===== src/rtl/display_pkg.sv =====
// Shared definitions for the result display stage: FSM encoding, digit count
// and active-low 7-segment codes ({g,f,e,d,c,b,a}).
package display_pkg;

  typedef enum logic [1:0] {
    OCIOSO   = 2'd0,
    CONVERTE = 2'd1,
    EXIBE    = 2'd2
  } estado_t;

  localparam int N_DIG = 5;
  localparam int W_BCD = 4 * N_DIG;

  localparam logic [6:0] SEG_0 = 7'h40;
  localparam logic [6:0] SEG_1 = 7'h79;
  localparam logic [6:0] SEG_2 = 7'h24;
  localparam logic [6:0] SEG_3 = 7'h30;
  localparam logic [6:0] SEG_4 = 7'h19;
  localparam logic [6:0] SEG_5 = 7'h12;
  localparam logic [6:0] SEG_6 = 7'h02;
  localparam logic [6:0] SEG_7 = 7'h78;
  localparam logic [6:0] SEG_8 = 7'h00;
  localparam logic [6:0] SEG_9 = 7'h10;
  localparam logic [6:0] BLANK = 7'h7F;

endpackage


===== src/rtl/dec_7seg.sv =====
// BCD digit to active-low 7-segment pattern. Codes above 9 turn every
// segment off.
module dec_7seg
  import display_pkg::*;
(
  input  logic [3:0] bcd,
  output logic [6:0] seg
);

  // Pure lookup of the digit pattern.
  always_comb begin
    seg = BLANK;
    case (bcd)
      4'd0:    seg = SEG_0;
      4'd1:    seg = SEG_1;
      4'd2:    seg = SEG_2;
      4'd3:    seg = SEG_3;
      4'd4:    seg = SEG_4;
      4'd5:    seg = SEG_5;
      4'd6:    seg = SEG_6;
      4'd7:    seg = SEG_7;
      4'd8:    seg = SEG_8;
      4'd9:    seg = SEG_9;
      default: seg = BLANK;
    endcase
  end

endmodule


===== src/rtl/exibe_resultado.sv =====
// Display stage for the polynomial unit: captures Resultado on a rising
// valido, converts it to 5 BCD digits with a one-step-per-clock double
// dabble, and scans a multiplexed active-low 7-segment display.
module exibe_resultado
  import display_pkg::*;
#(
  parameter int DIV_VARRE   = 4,
  parameter bit APAGA_ZEROS = 1'b1
) (
  input  logic        ck,
  input  logic        rst,
  input  logic        valido,
  input  logic [15:0] resultado,
  output logic [6:0]  seg,
  output logic [4:0]  an,
  output logic        ocupado,
  output logic        carregado
);

  localparam int              PW      = (DIV_VARRE > 1) ? $clog2(DIV_VARRE) : 1;
  localparam logic [PW-1:0]   PRE_MAX = PW'(DIV_VARRE - 1);
  localparam logic [2:0]      DIG_MAX = 3'(N_DIG - 1);

  estado_t            estado_reg, estado_next;
  logic               valido_q_reg;
  logic [15:0]        sh_reg, sh_next;
  logic [W_BCD-1:0]   bcd_reg, bcd_next;
  logic [3:0]         it_reg, it_next;
  logic [W_BCD-1:0]   disp_reg, disp_next;
  logic               ocupado_reg, ocupado_next;
  logic               carregado_reg, carregado_next;

  logic [PW-1:0]      pre_reg;
  logic [2:0]         dig_reg;
  logic [6:0]         seg_reg;
  logic [4:0]         an_reg;

  logic               captura;
  logic [W_BCD-1:0]   bcd_adj;
  logic [W_BCD+15:0]  cadeia;
  logic [3:0]         nib [N_DIG];
  logic [N_DIG-1:0]   acima_zero;
  logic [3:0]         nib_sel;
  logic [6:0]         seg_cod;
  logic               apaga;

  assign captura = valido & ~valido_q_reg;

  // Per-nibble double-dabble correction and the "this digit and every more
  // significant one is zero" flags used for leading-zero blanking.
  generate
    for (genvar gi = 0; gi < N_DIG; gi++) begin : g_nib
      assign bcd_adj[4*gi +: 4] = (bcd_reg[4*gi +: 4] >= 4'd5) ?
                                  bcd_reg[4*gi +: 4] + 4'd3 : bcd_reg[4*gi +: 4];
      assign nib[gi]        = disp_reg[4*gi +: 4];
      assign acima_zero[gi] = (disp_reg[W_BCD-1:4*gi] == '0);
    end
  endgenerate

  // Edge detector on valido.
  always_ff @(posedge ck or negedge rst) begin
    if (!rst) valido_q_reg <= 1'b0;
    else      valido_q_reg <= valido;
  end

  // FSM and conversion datapath state register.
  always_ff @(posedge ck or negedge rst) begin
    if (!rst) begin
      estado_reg    <= OCIOSO;
      sh_reg        <= '0;
      bcd_reg       <= '0;
      it_reg        <= '0;
      disp_reg      <= '0;
      ocupado_reg   <= 1'b0;
      carregado_reg <= 1'b0;
    end else begin
      estado_reg    <= estado_next;
      sh_reg        <= sh_next;
      bcd_reg       <= bcd_next;
      it_reg        <= it_next;
      disp_reg      <= disp_next;
      ocupado_reg   <= ocupado_next;
      carregado_reg <= carregado_next;
    end
  end

  // Next state: start on capture, run 16 shift steps, publish the BCD result
  // only after the last step so the display never shows partial values.
  always_comb begin
    estado_next    = estado_reg;
    sh_next        = sh_reg;
    bcd_next       = bcd_reg;
    it_next        = it_reg;
    disp_next      = disp_reg;
    ocupado_next   = ocupado_reg;
    carregado_next = carregado_reg;
    cadeia         = {bcd_adj, sh_reg} << 1;
    case (estado_reg)
      OCIOSO, EXIBE: begin
        if (estado_reg == EXIBE) carregado_next = 1'b1;
        if (captura) begin
          sh_next      = resultado;
          bcd_next     = '0;
          it_next      = '0;
          ocupado_next = 1'b1;
          estado_next  = CONVERTE;
        end
      end
      CONVERTE: begin
        bcd_next = cadeia[W_BCD+15:16];
        sh_next  = cadeia[15:0];
        it_next  = it_reg + 4'd1;
        if (it_reg == 4'd15) begin
          disp_next      = cadeia[W_BCD+15:16];
          ocupado_next   = 1'b0;
          carregado_next = 1'b1;
          estado_next    = EXIBE;
        end
      end
      default: estado_next = OCIOSO;
    endcase
  end

  assign nib_sel = nib[dig_reg];
  assign apaga   = APAGA_ZEROS && (dig_reg != 3'd0) && acima_zero[dig_reg];

  dec_7seg u_dec (
    .bcd (nib_sel),
    .seg (seg_cod)
  );

  // Scan prescaler, digit pointer and registered display outputs.
  always_ff @(posedge ck or negedge rst) begin
    if (!rst) begin
      pre_reg <= '0;
      dig_reg <= '0;
      seg_reg <= BLANK;
      an_reg  <= 5'h1F;
    end else begin
      if (pre_reg == PRE_MAX) begin
        pre_reg <= '0;
        dig_reg <= (dig_reg == DIG_MAX) ? 3'd0 : dig_reg + 3'd1;
      end else begin
        pre_reg <= pre_reg + PW'(1);
      end
      if (carregado_reg) begin
        an_reg  <= ~(5'b00001 << dig_reg);
        seg_reg <= apaga ? BLANK : seg_cod;
      end else begin
        an_reg  <= 5'h1F;
        seg_reg <= BLANK;
      end
    end
  end

  assign seg       = seg_reg;
  assign an        = an_reg;
  assign ocupado   = ocupado_reg;
  assign carregado = carregado_reg;

endmodule

===== config.mk =====
export PLATFORM = ihp-sg13g2
export DESIGN_NAME = exibe_resultado
export DESIGN_NICKNAME = d
export VERILOG_FILES = /design/src/rtl/display_pkg.sv /design/src/rtl/dec_7seg.sv /design/src/rtl/exibe_resultado.sv
export SDC_FILE = /design/constraint.sdc
export NUM_CORES = 1
export LEC_CHECK = 0
export ABC_AREA = 1
export BUFFER_PORTS_ARGS = -buffer_cell sg13g2_buf_2
export CAP_MARGIN = 5
export CORE_MARGIN = 20
export CORE_UTILIZATION = 40
export DETAILED_ROUTE_END_ITERATION = 6
export GPL_TIMING_DRIVEN = 0
export SYNTH_ARGS = -nofsm -noshare
export SYNTH_HDL_FRONTEND = slang
export SYNTH_SLANG_ARGS = --single-unit

===== constraint.sdc =====
create_clock -name ck -period 2.4 [get_ports ck]
set_clock_uncertainty 0.2 [all_clocks]
set_input_delay 0.24 -clock ck [delete_from_list [all_inputs] [get_ports ck]]
set_output_delay 0.24 -clock ck [all_outputs]
set_load 0.01 [all_outputs]

Yosys cells after proc, flatten, opt, wreduce, memory -nomap -nowiden
Memories as Yosys holds them, arrays and structs flattened. Cells that the tools add are included.

Flip-flop bits (word level): 82. Bits in read-only memories: 112. Input port bits: 19. Output and inout port bits: 14. Word-level logic and storage cells: 86. Memories kept: 1.

Add/sub/neg operators: 8. Magnitude comparators: 7. Eq/ne operators: 8. Shift-type cells: 1. Muxes and demuxes: 30. Bitwise logic cells: 4. Reductions and logical operators: 15.

Memories: (name not given) (words 16, bits a word 7, rd ports 1, clocked after Yosys merged registers in 0, wr ports 0, RTL line dec_7seg.sv:13) `case (bcd)`.

Operators by type and width (number): case mux 20 bit (2 select lines) (1); case mux 16 bit (2 select lines) (1); 2-to-1 mux 4 bit (7); greater-or-equal comparator 4 x 3 -> 1 bit (second input constant) (5); zero test 20 bit (1); 2-to-1 mux 20 bit (1); adder 4 x 2 -> 4 bit (second input constant) (4); zero test 16 bit (1); 2-to-1 mux 16 bit (1); 2-to-1 mux 7 bit (2); binary-select mux 4 bit (select 3 bit) (1); zero test 12 bit (1); zero test 8 bit (1); case mux 4 bit (2 select lines) (1); 2-to-1 mux 2 bit (3); 2-to-1 mux 3 bit (2); inequality test 2 bit (second input constant) (3); AND reduction 2 bit (3); AND reduction 3 bit (2); 2-to-1 mux 1 bit (5); 2-to-1 mux 5 bit (1); NOT 5 bit (1); << shifter 1 x 3 -> 5 bit (first input constant) (1); adder 4 x 1 -> 4 bit (second input constant) (1); other kinds (21) (23).

Logic depth before layout (Yosys ltp)
Gate-level depths: netlist (run 1). An unclocked memory read counts as a cell.

Depth after elaboration: 7. Gate-level depth with buffers: 13. Depth with buffers taken out: 12.

Modules after synthesis
Synthesis (run 1) repeated with hierarchy kept, for this count alone.

Cells, all modules: 451. Area, all modules: 7108.5 um2.

By module, submodules not included: exibe_resultado (times used 1, cells an instance 424, area an instance 6883.5 um2, seq. area each 4017.1 um2); dec_7seg (times used 1, cells an instance 27, area an instance 224.9 um2, seq. area each 0.0 um2).

Least setup slack after synthesis (run 1)
Ideal clock, no wire load.

Path type: flip-flop to flip-flop. Start: register dig_reg[0]. End: register seg_reg[3] (netlist: seg[3]). Library setup time: 0.131 ns. Arrival time: 0.981 ns. Data required time: 2.069 ns. Setup slack: 1.088 ns. Cell stages (with the launch flop): 12. Buffers on the path: 1. Clock period less this slack: 1.312 ns. Path through: dfrbpq_1 buf_16 nor2_2 nand2_2 nand2_2 nor2_2 nor2_1 nor2b_2 nand2_2 nand2_2 nand3_1 nor3_2.

Cells in the longest elaborated chain, start to end: 7. Elaborated cells on any way between the ends: 11. Classes of those cells: mux (7); bitwise (1); reduce/logical (2); memory (1).

RTL lines: from (decl) (RTL line exibe_resultado.sv:34) `logic [2:0] dig_reg;`; from (signal assigned) (RTL line exibe_resultado.sv:142) `dig_reg <= (dig_reg == DIG_MAX) ? 3'd0 : dig_reg + 3'd1;`; NOT 3 -> 4 bit (not written as such) (RTL line exibe_resultado.sv:124) `assign nib_sel = nib[dig_reg];`; binary-select mux 4 bit (select 3 bit) (RTL line exibe_resultado.sv:124); 2-to-1 mux 4 bit (not written as such) (2 in series) (RTL line exibe_resultado.sv:124); memory (16 x 7 bit); 2-to-1 mux 7 bit (*) (RTL line exibe_resultado.sv:148) `seg_reg <= apaga ? BLANK : seg_cod;`; 2-to-1 mux 7 bit (*) (RTL line exibe_resultado.sv:146) `if (carregado_reg) begin`; to (signal assigned) (RTL line exibe_resultado.sv:148); to (decl) (RTL line exibe_resultado.sv:35) `logic [6:0] seg_reg;`.

Mark *: on every way between the ends. The rest lies on a longest branch, timed or not. The select of a mux whose other input is x is not followed. A chain may end at the register's enable or synchronous reset.

Final worst setup path (run 1)
Start: register it_reg[0]. End: register disp_reg[5].

Cells in the longest elaborated chain, start to end: 2.

RTL lines: from (decl) (RTL line exibe_resultado.sv:28) `logic [3:0] it_reg, it_next;`; from (signal assigned) (RTL line exibe_resultado.sv:80) `it_reg <= it_next;`; == test 4 bit (RTL line exibe_resultado.sv:113) `if (it_reg == 4'd15) begin`; AND reduction 2 bit (no source line); to (signal assigned) (RTL line exibe_resultado.sv:81) `disp_reg <= disp_next;`; to (decl) (RTL line exibe_resultado.sv:29) `logic [W_BCD-1:0] disp_reg, disp_next;`.

Every way passes these cells.

==> flow_summary.yaml, run 1 <==
logic_synthesis:
  synth_cell_types: 31
  synth_top_area_frac: 0.5617
  ys_ff_latch: 82
  ys.flop_type: "dfrbpq_1"
  synth_compound_area_frac: 0.1245
  yosys_warnings: 1
  synth_area_leaders: "dfrbpq_1 56%, nand2_1 7.2%, o21ai_1 6.1%, inv_1 5.6%, nor2_1 4.7%"
  syn-cell-area_mm2: 0.007152
  yosys.area_share.simple: 0.1933
  synth_comb_area_leader: "simple AND/OR/NAND/NOR gates"
  synth_cells: 447
  syn_nets: 466
  synth_top_area_cell: "dfrbpq_1"
  synth_xor_area_frac: 0.01827
  seq_area_frac_synth: 0.5617
  avgSynthCellArea_um2: 16.00
  muxShareOfSynthArea: 0.01015
sta:
  min_period_over_period: 0.7890
  setup_ws_ps: 506.5
  setup-tns-final_ps: 0
  hold_viol: 0
  drv_fanout: 1
  rsz0062_at_grt: "no"
  worst_slew_pin_slew_ps: 298.5
  relSlewSlack: 0.8810
  fmax_mhz: 528.1
  slew_violations: 0
  layout_min_cycle_time_ps: 1894
  setup_viol: 0
detailed_routing:
  dr_wl_metal3_um: 5660
  wl_per_cell_um: 23.08
  wl_metal4_um: 341
  dr.first_iter.drc_count: 141
  via_per_inst: 5.883
  drt_first_pass_iters: 4
  drtAntennaViolNets: 0
  wl_metal2_um: 6852
  vias: 3277
  wl_um: 12850
  drc: 0
  top_layer: "Metal4"
clocking:
  cts-root-buf: "buf_4"
  clockBufferDepth: 2
  cts_tree: "built"
  cts.sink_count: 82
  postCtsSetupBuffers: 0
  insertion_delay_ps: 340
  cts_buffers: 17
  h-tree-depth: 4
  clkSlewWorstSetupHoldPaths_ps: 30
global_route:
  grtUsageTotal: 0.06059
  grt_first_pass_wirelength_um: 21160
  grt_max_degree: 17
  grt_pass1_vias: 3420
  globalRouteOverflowTotal: 0
  antenna_found_initial: 0
floorplan:
  top_level_ports: 33
  num_rows: 34
  start_util: 0.4171
  die_width_um: 173.7
  core_area_mm2: 0.01715
  die-area_mm2: 0.03018
  nWellTaps: 0
  die_h_um: 173.7
setup_path:
  end_kind: "flip-flop"
  crit_fanout: 8
  crit_path_start_kind: "flip-flop"
  cp.arrival_ps: 1900
  critical_path.endpoint: "disp_reg[5]"
  path_class: "flip-flop to flip-flop"
  reg2reg_to: "disp_reg[5]"
  required_ps: 2410
  r2r_slack_ps: 510
  reg2regPathDepth: 12
  r2r_start: "it_reg[0]"
  critical_path.startpoint: "it_reg[0]"
pwr:
  leakage_nw: 594.2
  power_density_mw_per_mm2: 601.1
  p_total_mw: 5.053
  vdd_drop_max_uv: 9260
finish:
  nets: 564
  final_cell_mix: "87 x inv_1, 82 x dfrbpq_1, 71 x nand2_1"
  syn_to_final_growth_pct: 17.53
  register_area_mm2: 0.004017
  nFillCells: 1006
  final_common_cell: "inv_1"
  drive_gt1_frac: 0.1329
  n_antenna_cell: 0
  multi_input_area_mm2: 0.002477
placed_design:
  place_congestion: 0.5113
  dp_hpwl_um: 9732
  numPortBuffers: 32
  pre_cts_ws_ps: 524.8
run_status:
  violations: "max-fanout violations"
  outcome: "complete, but fails checks"
flow_run:
  maxCapViolCount: 0
hold_path:
  hold_path.class: "input pin to async pin"
[stage by stage]
step                      hold WS (ps)  instance area, um2  utilization  cells
after floorplan                  47.75                7152            -    447
after CTS                        64.92                8406       0.4902    557
after detailed placement         61.69                7660       0.4467    509
final                            56.79                8406       0.4902    557
after global routing             49.71                8406       0.4902    557
after global placement           58.29                7443       0.4340    479
[final cells by class]
cell class,count,share of cell area
Clock inverter,14,0.009065
Sequential cell,82,0.4779
Inverter,78,0.05288
Clock buffer,17,0.04662
Timing Repair Buffer,79,0.09346
Multi-Input combinational cell,272,0.2946
Buffer,15,0.02547
[power breakdown]
part           switching [mW]  internal (mW)
clock network           0.369          0.520
logic                   0.841          0.527
registers               0.193           2.60
[cells in the mapped netlist (6+ instances only)]
cell       n
a21oi_1   19
a221oi_1  15
a22oi_1    6
buf_1      8
dfrbpq_1  82
inv_1     73
nand2_1   71
nand2_2    7
nand3_1   15
nor2_1    46
nor3_1    18
o21ai_1   48
xnor2_1    8
[cells by family (layout without fill, tap and decap cells)]
kind of cell / Yosys count / count (layout)
muxes: 4 / 4
and+or+nand+nor: 171 / 171
xor gates and xnor gates: 9 / 9
DFF: 82 / 82
AOI/OAI and AO/OA: 88 / 88
buffers and inverters: 93 / 203
[per-layer routing]
| layer | track usage | vias up |
|---|---|---|
| Metal5 | 0 | - |
| Metal4 | 0 | 0 |
| Metal3 | 0.09167 | 63 |
| Metal2 | 0.1585 | 1488 |
| Metal1 | - | 1726 |
[how the worst min path moves through the flow]
stage,from,to,slack (ps),depth (start not counted)
floorplan,pre_reg[0],pre_reg[0],50,1
global placement,pre_reg[0],pre_reg[0],60,1
detailed placement,pre_reg[1],pre_reg[1],60,1
CTS,rst,pre_reg[1],60,2
global route,rst,pre_reg[1],50,2
finish,rst,pre_reg[1],60,2
[critical path: stages, from the launching register on]
cell      delay, ps
dfrbpq_1        210
nand2_1         110
nor2_1          110
inv_1            60
nor2_1           70
inv_1           120
nor2_1           90
buf_4           110
buf_1           210
buf_8           140
buf_1           190
nand2_1         100
o21ai_1          40
[timing repair]
action | CTS | global route
hold buffers | 17 | 0
hold endpoints to repair | 17 | 0
resized for setup | 0 | 0
(Power assumes the default switching activity.)
==> run 2: changes to the inputs <==
==> constraint.sdc (replaced) <==
create_clock -name ck -period 1.94 [get_ports ck]
set_clock_uncertainty 0.2 [all_clocks]
set_input_delay 0.194 -clock ck [delete_from_list [all_inputs] [get_ports ck]]
set_output_delay 0.194 -clock ck [all_outputs]
set_load 0.01 [all_outputs]
==> run 2 against run 1 <==
The run still ends with max-fanout violations unresolved; sequential share of layout area is 0.052 points lower; wire length is 0.24% higher; design area is 0.11% higher; via count is 0.92% lower; flip-flop and latch count stayed put.
==> flow_summary.yaml, run 2 (synthesized netlist as in run 1, its figures left out) <==
setup_path:
  required_ps: 1950
  crit_chain: "nand2_1 > nor2_1 > inv_1 > nor2_1 > inv_1 > nor2_1 > buf_4 > buf_2 > buf_2 > buf_1 > a21oi_1"
  critical_path.endpoint: "disp_reg[14]"
  reg2regPathDepth: 11
  r2r_slack_ps: 190
  path_class: "flip-flop to flip-flop"
  cp.arrival_ps: 1760
  end_kind: "flip-flop"
  crit_path_start_kind: "flip-flop"
  crit_fanout: 8
  critical_path.startpoint: "it_reg[0]"
  cpPeakStageDelay_ps: 210
  worst_path_max_delay_cell: "dfrbpq_1"
  r2r_start: "it_reg[0]"
  crit_top_cell: "nor2_1"
  reg2reg_to: "disp_reg[14]"
placed_design:
  dp_hpwl_um: 9732
  dp_cells: 509
  numPortBuffers: 32
  place_area_mm2: 0.007660
  pre_cts_ws_ps: 64.84
  place_congestion: 0.5113
clocking:
  insertion_delay_ps: 340
  cts_tree: "built"
  cts.sink_count: 82
  clkSlewWorstSetupHoldPaths_ps: 40
  postCtsSetupBuffers: 0
  clockBufferDepth: 2
  cts_buffers: 17
  h-tree-depth: 4
  cts-root-buf: "buf_4"
run_status:
  outcome: "complete, but fails checks"
  violations: "max-fanout violations"
finish:
  syn_to_final_growth_pct: 17.66
  final_cell_mix: "87 x inv_1, 82 x dfrbpq_1, 71 x nand2_1"
  instances_no_fill: 557
  drive_gt1_frac: 0.1400
  n_antenna_cell: 0
  nets: 564
  nFillCells: 1007
  final_common_cell: "inv_1"
  fin_area_mm2: 0.008415
global_route:
  grt_first_pass_wirelength_um: 21160
  grtUsageTotal: 0.06059
  grt_pass1_vias: 3420
  antenna_found_initial: 0
  globalRouteOverflowTotal: 0
  grt_max_degree: 17
detailed_routing:
  via_per_inst: 5.829
  dr.first_iter.drc_count: 146
  drc: 0
  wl_per_cell_um: 23.13
  wl_um: 12890
  vias: 3247
  drt_first_pass_iters: 4
  drtAntennaViolNets: 0
flow_run:
  maxCapViolCount: 0
pwr:
  leakage_nw: 593.7
  power_density_mw_per_mm2: 743.4
  vdd_drop_max_uv: 11440
sta:
  drv_fanout: 1
  fmax_mhz: 572.1
  setup_viol: 0
  setup-tns-final_ps: 0
  min_period_over_period: 0.9011
  relSlewSlack: 0.9037
  slew_violations: 0
  rsz0062_at_grt: "no"
  layout_min_cycle_time_ps: 1748
  setup_ws_ps: 191.9
  hold_viol: 0
  worst_slew_pin_slew_ps: 241.4
hold_path:
  hold_path.class: "input pin to async pin"
floorplan:
  nWellTaps: 0
  num_rows: 34
  die_width_um: 173.7
  die-area_mm2: 0.03018
  top_level_ports: 33
  die_h_um: 173.7
  core_area_mm2: 0.01715
  start_util: 0.4171
==> run 2: worst max-delay path, delay by kind of cell (launching register included) <==
kind | cells | cell delay, ps
AND/OR/NAND/NOR | 4 | 380
buffers and inverters | 6 | 740
flip-flops | 1 | 210
AO/OA/AOI/OAI | 1 | 100
==> run 2: metal layers <==
metal | wire length, um | vias to the layer above | track usage
Metal1 | - | 1725 | -
Metal2 | 6892 | 1462 | 0.1585
Metal3 | 5622 | 60 | 0.09167
Metal4 | 370 | 0 | 0
Metal5 | 0 | - | 0
==> run 2: cell type report <==
cell class,instances,area (um2),area share
clock inverters,14,76.20,0.009056
plain buffers,15,214.1,0.02544
clock buffers,17,391.9,0.04657
inverters,78,444.5,0.05282
flip-flops and latches,82,4017,0.4774
repair buffers,79,791.1,0.09401
multi-input cells,272,2480,0.2947
==> run 2: timing repair <==
action	CTS	global route
hold endpoints to repair	18	0
resized for setup	0	4
endpoints found under the setup margin	0	18
hold buffers	17	0
==> run 2: worst min path at each step <==
stage / from / endpoint / slack [ps] / depth (start not counted)
detailed placement: pre_reg[1] / pre_reg[1] / 60 / 1
global placement: pre_reg[0] / pre_reg[0] / 60 / 1
CTS: rst / pre_reg[1] / 20 / 2
finish: rst / pre_reg[1] / 7 / 2
global route: rst / pre_reg[1] / 4 / 2
floorplan: valido / valido_q_reg / 30 / 0
==> run 2: through the flow <==
step / power, mW / hold slack, ps / util
floorplan: 4.590 / 26.23 / -
global placement: 5.015 / 58.29 / 0.4340
detailed placement: 5.159 / 61.69 / 0.4467
CTS: 6.295 / 18.92 / 0.4902
global route: 6.652 / 3.711 / 0.4907
finish: 6.256 / 7.333 / 0.4907
==> run 2: where the power goes <==
part	switching (mW)	total, mW	internal (mW)
combinational	1.04	1.70	0.656
sequential	0.238	3.46	3.22
clock	0.456	1.10	0.644
total	1.74	6.26	4.52
